## src/rtl/uart_tx_arbiter.sv

```systemverilog
// uart_tx_arbiter
// Shares one UART TX core between two single-byte producers. Each producer
// owns a one-byte holding register; a round-robin scheduler issues held bytes
// to the TX core over a start/busy handshake, with an optional idle gap after
// each frame and a guard against a TX core that never raises busy.
module uart_tx_arbiter #(
    parameter int DATA_W     = 8,
    parameter int GAP_CYCLES = 0,
    parameter int BUSY_TO    = 16
) (
    input  logic              clk,
    input  logic              resetn,
    input  logic              req0_valid,
    input  logic [DATA_W-1:0] req0_data,
    output logic              req0_ready,
    input  logic              req1_valid,
    input  logic [DATA_W-1:0] req1_data,
    output logic              req1_ready,
    output logic              tx_start,
    output logic [DATA_W-1:0] tx_data,
    input  logic              tx_busy,
    output logic              grant_id,
    output logic              active
);

    // One counter serves both the busy timeout and the gap, so it is sized
    // for whichever of the two needs more range.
    localparam int CNT_MAX = (BUSY_TO > GAP_CYCLES) ? BUSY_TO : GAP_CYCLES;
    localparam int CNT_W   = (CNT_MAX > 1) ? $clog2(CNT_MAX) : 1;

    localparam logic [CNT_W-1:0] BUSY_LAST = CNT_W'(BUSY_TO - 1);
    localparam logic [CNT_W-1:0] GAP_LAST  = CNT_W'(GAP_CYCLES - 1);

    typedef enum logic [2:0] {
        IDLE,
        ISSUE,
        WAIT_BUSY,
        WAIT_DONE,
        GAP
    } state_t;

    state_t            state;
    state_t            state_next;
    logic [CNT_W-1:0]  cnt;
    logic [CNT_W-1:0]  cnt_next;

    logic              full0;
    logic              full1;
    logic [DATA_W-1:0] held0;
    logic [DATA_W-1:0] held1;
    logic              last_grant;

    logic              sel;
    logic              winner;

    // A requester may hand over a new byte whenever its holding register is empty.
    assign req0_ready = ~full0;
    assign req1_ready = ~full1;

    // tx_start is a decode of the registered state, so it is glitch-free and
    // lasts exactly the single ISSUE cycle.
    assign tx_start = (state == ISSUE);
    assign active   = (state != IDLE);

    // Winner selection: the only full register, or on a tie the one not served last.
    assign winner = (full0 && full1) ? ~last_grant : full1;

    // State register and shared timeout/gap counter.
    always_ff @(posedge clk or negedge resetn) begin
        // NOTE: sequential state uses non-blocking assignments so every register
        // samples pre-edge values; blocking here would make results depend on
        // statement order and diverge between simulation and synthesis.
        if (!resetn) begin
            state <= IDLE;
            cnt   <= '0;
        end else begin
            state <= state_next;
            cnt   <= cnt_next;
        end
    end

    // Next-state logic: select, issue, wait for busy (with timeout), wait for
    // frame end, optional gap.
    always_comb begin
        // NOTE: every output of this block is defaulted first so no path through
        // the case statement leaves one unassigned, which would infer a latch.
        state_next = state;
        cnt_next   = cnt;
        sel        = 1'b0;
        case (state)
            IDLE: begin
                if (full0 || full1) begin
                    sel        = 1'b1;
                    state_next = ISSUE;
                end
            end
            ISSUE: begin
                state_next = WAIT_BUSY;
                cnt_next   = '0;
            end
            WAIT_BUSY: begin
                // A TX core that never answers must not stall both producers;
                // after the timeout the byte is treated as sent.
                if (tx_busy || (cnt == BUSY_LAST)) begin
                    state_next = WAIT_DONE;
                end else begin
                    cnt_next = cnt + CNT_W'(1);
                end
            end
            WAIT_DONE: begin
                if (!tx_busy) begin
                    if (GAP_CYCLES > 0) begin
                        state_next = GAP;
                        cnt_next   = GAP_LAST;
                    end else begin
                        state_next = IDLE;
                    end
                end
            end
            GAP: begin
                if (cnt == '0) begin
                    state_next = IDLE;
                end else begin
                    cnt_next = cnt - CNT_W'(1);
                end
            end
            default: state_next = IDLE;
        endcase
    end

    // Holding registers, issued byte and round-robin history.
    always_ff @(posedge clk or negedge resetn) begin
        if (!resetn) begin
            // NOTE: the byte registers are reset as well: a reset must drop held
            // bytes and drive tx_data to zero, and there are only a few of them.
            full0      <= 1'b0;
            full1      <= 1'b0;
            held0      <= '0;
            held1      <= '0;
            tx_data    <= '0;
            grant_id   <= 1'b0;
            last_grant <= 1'b1;
        end else begin
            // Capture and issue never target the same register in one cycle:
            // capture needs it empty, issue needs it full.
            if (req0_valid && !full0) begin
                held0 <= req0_data;
                full0 <= 1'b1;
            end
            if (req1_valid && !full1) begin
                held1 <= req1_data;
                full1 <= 1'b1;
            end
            if (sel) begin
                tx_data    <= winner ? held1 : held0;
                grant_id   <= winner;
                last_grant <= winner;
                if (winner) begin
                    full1 <= 1'b0;
                end else begin
                    full0 <= 1'b0;
                end
            end
        end
    end

endmodule

```

## config.mk

```make
export PLATFORM = ihp-sg13g2
export DESIGN_NAME = uart_tx_arbiter
export DESIGN_NICKNAME = d
export VERILOG_FILES = /design/src/rtl/uart_tx_arbiter.sv
export SDC_FILE = /design/constraint.sdc
export NUM_CORES = 1
export LEC_CHECK = 0
export BUFFER_PORTS_ARGS = -buffer_cell sg13g2_buf_2
export CORE_ASPECT_RATIO = 1.4
export CORE_MARGIN = 22
export CORE_UTILIZATION = 50
export DETAILED_ROUTE_END_ITERATION = 8
export PLACE_DENSITY = 0.76
export SYNTH_ARGS = -nofsm -noshare
export SYNTH_HDL_FRONTEND = slang
export SYNTH_SLANG_ARGS = --single-unit
```

## constraint.sdc

```tcl
create_clock -name clk -period 2.4 [get_ports clk]
set_input_delay 0.48 -clock clk [delete_from_list [all_inputs] [get_ports clk]]
set_output_delay 0.48 -clock clk [all_outputs]
set_load 0.01 [all_outputs]
```

==> run metrics, run 1 <==
H-tree depth reported by CTS=3; Metal3 Usage GRT=7.84%; DRC Markers=0; mux contribution to synthesized area=11.3%; drt via density=6.21; Top Ports=34; post-synthesis compound-gate area fraction=7.53%; chip height=131 um; Metal4 usage=0%; cell area after synthesis=2720 sq um; Achievable Freq=790 MHz; cells resized by post-CTS repair=0; Most Crowded Layer GR=Metal2; Placed Area=3080 sq um; TAP cells=0; Critical Path End Type=output pin; crit start category=flop; status=completed; Slew Viols, Final=0; Worst Tran Pin Value=0.231 ns; max-cap viol count=0; XOR/XNOR Fraction of Synth Area=0%; #FFs+latches synth=34; core area=5150 sq um; Synth cell types=24; Setup Buffers After CTS=0; CTS root buffer=buf_4; gpl congestion=0.497; Fillers=268; CTS tree=done; Post-Syn Nets=150; Crit Path Category=reg2out; CTS Buffer Depth=2; design area=3240 sq um; first-pass GRT wire length=7700 um; main combinational cell family by area after synthesis=simple AND/OR/NAND/NOR gates; HPWL Detailed=3930 um; PD cells=611 nW/um^2; synth warn=1; hold buffer count at CTS=0; most common cell in the netlist=dfrbpq_1; initial antenna violation count=0; gr ovfl total=0; CTS buffer count=9; share of cells above drive strength 1=25.8%; via count=1155; Final Hold Vio Count=0; Final nets=203; Slew headroom=90.8%; worst path arrival time=0.79 ns; top_reg_cell synth=dfrbpq_1; clock sink count=34; crit path time final=1.27 ns; Avg Inst Size Synth=21.1 sq um; number of global-route vias before repair=1157; Clock transition at path regs=0.04 ns; Period Utilization, post-route=52.7%; register area share after synthesis=61.2%; top cell type's share of synthesized area=61.2%; clk_skew=0.00399 ns; wire per inst=26.0 um; Initial Utilization=52.9%; post-synth top area cell=dfrbpq_1; DR pass1 iterations=4; Critical Path RT=1.92 ns; WL final=4830 um; pin count of the biggest net entering global routing=9; ant diodes=0; main area contributors after synthesis=dfrbpq_1, mux2_1, nand4_1; unrepaired setup endpoints after global routing=no; Max FO, Critical Path=8; Layout area overhead=18.9%; hold crit path type=reg2reg; maximum VDD drop=5.57 mV; Post-Synthesis Cells=129; setup_tns=0 ns; setup violators final=0; Metal2 usage=13.4%; most common library cells after synthesis=dfrbpq_1, mux2_1, nand4_1; die width=106 um; # rows=22; Pleak=136 nW; worst skew pair latency=0.21 ns; DRT iter0 DRCs=41; port bufs=33; GRT Util Overall=5.16%; Antenna Nets Post-Route=0; DIE AREA=14000 sq um; post-synthesis simple-gate area fraction=16.5%; max-fanout violation count=0
==> logic make-up after synthesis <==
family	after synthesis
multiplexers	17
buffers and inverters	13
AO/OA/AOI/OAI	21
AND/OR/NAND/NOR	44
flip-flops	34
==> power by group <==
part	switching [W]	total [W]	internal, W
combinational	0.000227	0.000461	0.000234
clock	0.000127	0.000271	0.000145
sequential	0.000125	0.00125	0.00112
total	0.000479	0.00198	0.00150
==> worst max-delay path: stages (launching register included) <==
cell	delay, ns
dfrbpq_1	0.28
inv_1	0.12
nor2_1	0.08
buf_2	0.10
==> sequential cells by signal, indices dropped and copies added (netlist names) <==
name        flops
cnt             4
held1           8
full0           1
last_grant      1
full1           1
held0           8
grant_id        1
tx_data         8
state           2
==> cells in the final DEF (no fill, tap or decap), types with 2 or more instances in the layout <==
cell type   n
mux2_1     17
nand2b_1    2
inv_1      13
nor2_2      3
nand3_1     8
buf_4       9
o21ai_1    11
buf_1      14
a221oi_1    2
buf_2      33
and4_1      2
nor2_1      2
nand4_1    17
nand2_1     4
a21oi_1     7
dfrbpq_1   34
==> layout make-up <==
class / instances / area (sq um) / share of cell area (%)
Timing Repair Buffer: 47 / 401 / 12.4
Clock inverter: 6 / 32.7 / 1.01
Clock buffer: 9 / 131 / 4.03
Sequential cell: 34 / 1670 / 51.4
Inverter: 8 / 45.4 / 1.40
Multi-Input combinational cell: 82 / 963 / 29.7
==> per-stage QoR <==
stage	total power (W)	instances	util [%]	setup WS, ns	hold WS (ns)
floorplan	0.00153	129	-	1.39	0.274
global placement	0.00169	171	59.7	1.20	0.296
detailed placement	0.00172	171	59.7	1.16	0.312
CTS	0.00200	186	62.9	1.13	0.322
global route	0.00208	186	62.9	1.05	0.332
finish	0.00198	186	62.9	1.13	0.317
==> worst paths after layout <==
kind / end / cells after the start / slack [ns] / start
setup / recovery: tx_start / 3 / 1.13 / state[0]$_DFFE_PN0P_
hold / removal: last_grant$_DFFE_PN1P_ / 2 / 0.32 / last_grant$_DFFE_PN1P_
setup reg to reg: tx_data[6]$_DFFE_PN0P_ / 6 / 1.21 / state[0]$_DFFE_PN0P_
hold reg to reg: last_grant$_DFFE_PN1P_ / 2 / 0.32 / last_grant$_DFFE_PN1P_
max in group asynchronous: cnt[2]$_DFFE_PN0P_ / 3 / 1.40 / resetn
min in group asynchronous: tx_data[3]$_DFFE_PN0P_ / 1 / 0.49 / resetn
==> layer usage <==
layer	up-vias	routed length [um]
Metal5	-	0
Metal4	0	172
Metal3	36	2030
Metal2	506	2630
Metal1	613	-
(Power assumes the default switching activity.)
==> run 2, diff against run 1 <==
--- a/config.mk
+++ b/config.mk
@@ -8,7 +8,7 @@
 export BUFFER_PORTS_ARGS = -buffer_cell sg13g2_buf_2
 export CORE_ASPECT_RATIO = 1.4
 export CORE_MARGIN = 22
-export CORE_UTILIZATION = 50
+export CORE_UTILIZATION = 48
 export DETAILED_ROUTE_END_ITERATION = 8
 export PLACE_DENSITY = 0.76
 export SYNTH_ARGS = -nofsm -noshare
==> constraint.sdc (replaced) <==
create_clock -name clk -period 1.1 [get_ports clk]
set_input_delay 0.22 -clock clk [delete_from_list [all_inputs] [get_ports clk]]
set_output_delay 0.22 -clock clk [all_outputs]
set_load 0.01 [all_outputs]
==> run 2 against run 1 <==
Against the previous run: cell count increased by 2.7%; non-clock buffer count rose by 5; die area up 2.6%; largest power group unchanged; highest routed layer is now Metal5.
==> run metrics, run 2 (synthesis gave the netlist of run 1 again) <==
status=completed; P_int=0.00329 W; DRT iter0 DRCs=62; Period Utilization, post-route=93.0%; via count=1226; Pleak=156 nW; Top Ports=34; ant diodes=0; most common cell after layout, fill and taps aside=buf_2; setup violators final=0; Final nets=208; Worst path slowest cell=dfrbpq_1; CP peak stage delay=0.24 ns; DIE AREA=14300 sq um; worst skew pair latency=0.22 ns; Max FO, Critical Path=7; Fillers=294; Initial Utilization=49.4%; CTS buffer count=9; TAP cells=0; die width=108 um; maximum VDD drop=18.3 mV; crit start category=flop; CP Cell Sequence=nor2_2, inv_2, buf_2; post-route insts no fill=191; Slew headroom=90.8%; core area=5510 sq um; Top delay family on crit path=flip-flops; Layout area overhead=20.6%; unrepaired setup endpoints after global routing=yes; pin count of the biggest net entering global routing=9; Final Hold Vio Count=0; worst path arrival time=0.80 ns; drt via density=6.42; CTS Buffer Depth=2; first-pass GRT wire length=8220 um; H-tree depth reported by CTS=3; WL final=5200 um; port bufs=33; Critical Path RT=0.88 ns; setup_tns=0 ns; crit path time final=1.02 ns; Combinational Power Share=24.0%; Antenna Nets Post-Route=0; Critical path buffers and inverters=2; Cells after DPL=176; DRC Markers=0; # rows=23; DR pass1 iterations=4; Worst Tran Pin Value=0.232 ns; clock sink count=34; Achievable Freq=978 MHz; area of the multi-input gates=967 sq um; worst setup margin=0.0770 ns; hold buffer count at CTS=0; GRT Util Overall=5.51%; wire per inst=27.2 um; switching power=0.00108 W; most frequent cells in the layout=buf_2, dfrbpq_1, mux2_1, nand4_1, buf_1; CTS tree=done; sw frac=24.8%; initial antenna violation count=0; max-fanout violation count=0; Flop pwr share=62.2%; power share of the clock group=13.8%; Place WS=0.164 ns; max-cap viol count=0; clk_skew=0.00394 ns; Crit Path Category=reg2out; Register Area=1670 sq um; Slew Viols, Final=0; share of cells above drive strength 1=27.2%; Critical Path End Type=output pin; Clock transition at path regs=0.04 ns; number of global-route vias before repair=1227; gpl congestion=0.514; Largest regs=held0 x8, held1 x8, tx_data x8; chip height=133 um; HPWL Detailed=4110 um; hold crit path type=in2reg; PD cells=1330 nW/um^2; gr ovfl total=0; CTS root buffer=buf_4
## run 2: cell count changes in the layout (fill, tap and decap cells not counted)
cell,change
buf_2,+3
buf_1,+2
nor2_1,-1
nor2_2,+1
## run 2: timing repair
item                                    4_1_cts  5_1_grt
endpoints found under the setup margin        0        1
setup buffers                                 0        0
gates resized for setup                       0        2
## run 2: worst paths after layout
kind / startpoint / to / slack [ns] / cells after the start
max: state[1]$_DFFE_PN0P_ / active / 0.08 / 3
min: req1_data[7] / held1[7]$_DFFE_PN0P_ / 0.19 / 2
max reg2reg: state[1]$_DFFE_PN0P_ / tx_data[4]$_DFFE_PN0P_ / 0.13 / 5
min reg2reg: grant_id$_DFFE_PN0P_ / grant_id$_DFFE_PN0P_ / 0.31 / 1
max in group asynchronous: resetn / held0[5]$_DFFE_PN0P_ / 0.57 / 2
min in group asynchronous: resetn / held1[7]$_DFFE_PN0P_ / 0.23 / 1
## run 2: layout make-up
type	count	area share (%)
sequential	34	50.7
multi-input combinational	82	29.4
timing repair buffer	52	13.5
clock buffer	9	3.98
inverter	8	1.38
clock inverter	6	0.994
## run 2: power by group through the flow
stage | sequential (W) | combinational (W) | clock (W)
6_report | 0.00272 | 0.00105 | 0.000604
5_1_grt | 0.00277 | 0.00117 | 0.000671
4_1_cts | 0.00273 | 0.00105 | 0.000613
3_5_place_dp | 0.00274 | 0.00104 | 0
3_3_place_gp | 0.00273 | 0.00100 | 0
2_1_floorplan | 0.00267 | 0.000664 | 0
## run 2: layer usage
| metal | wire, um | vias up | global-route usage [%] |
|---|---|---|---|
| Metal5 | 24 | - | 0 |
| Metal4 | 171 | 3 | 0 |
| Metal3 | 2190 | 44 | 7.97 |
| Metal2 | 2810 | 556 | 14.8 |
| Metal1 | - | 623 | - |
## run 2: stage by stage
step	utilization [%]	hold WS, ns	instance area (sq um)	power [W]
global route	59.6	0.173	3280	0.00462
global placement	56.6	0.301	3120	0.00373
floorplan	-	0.274	2720	0.00334
CTS	59.5	0.182	3280	0.00439
detailed placement	56.6	0.307	3120	0.00378
finish	59.6	0.192	3280	0.00438
## run 2: worst register-to-register path, delay by kind of cell, from the launching register on
family / cells / stage delay [ns]
flip-flops: 1 / 0.24
AND/OR/NAND/NOR: 3 / 0.31
buffers and inverters: 2 / 0.30
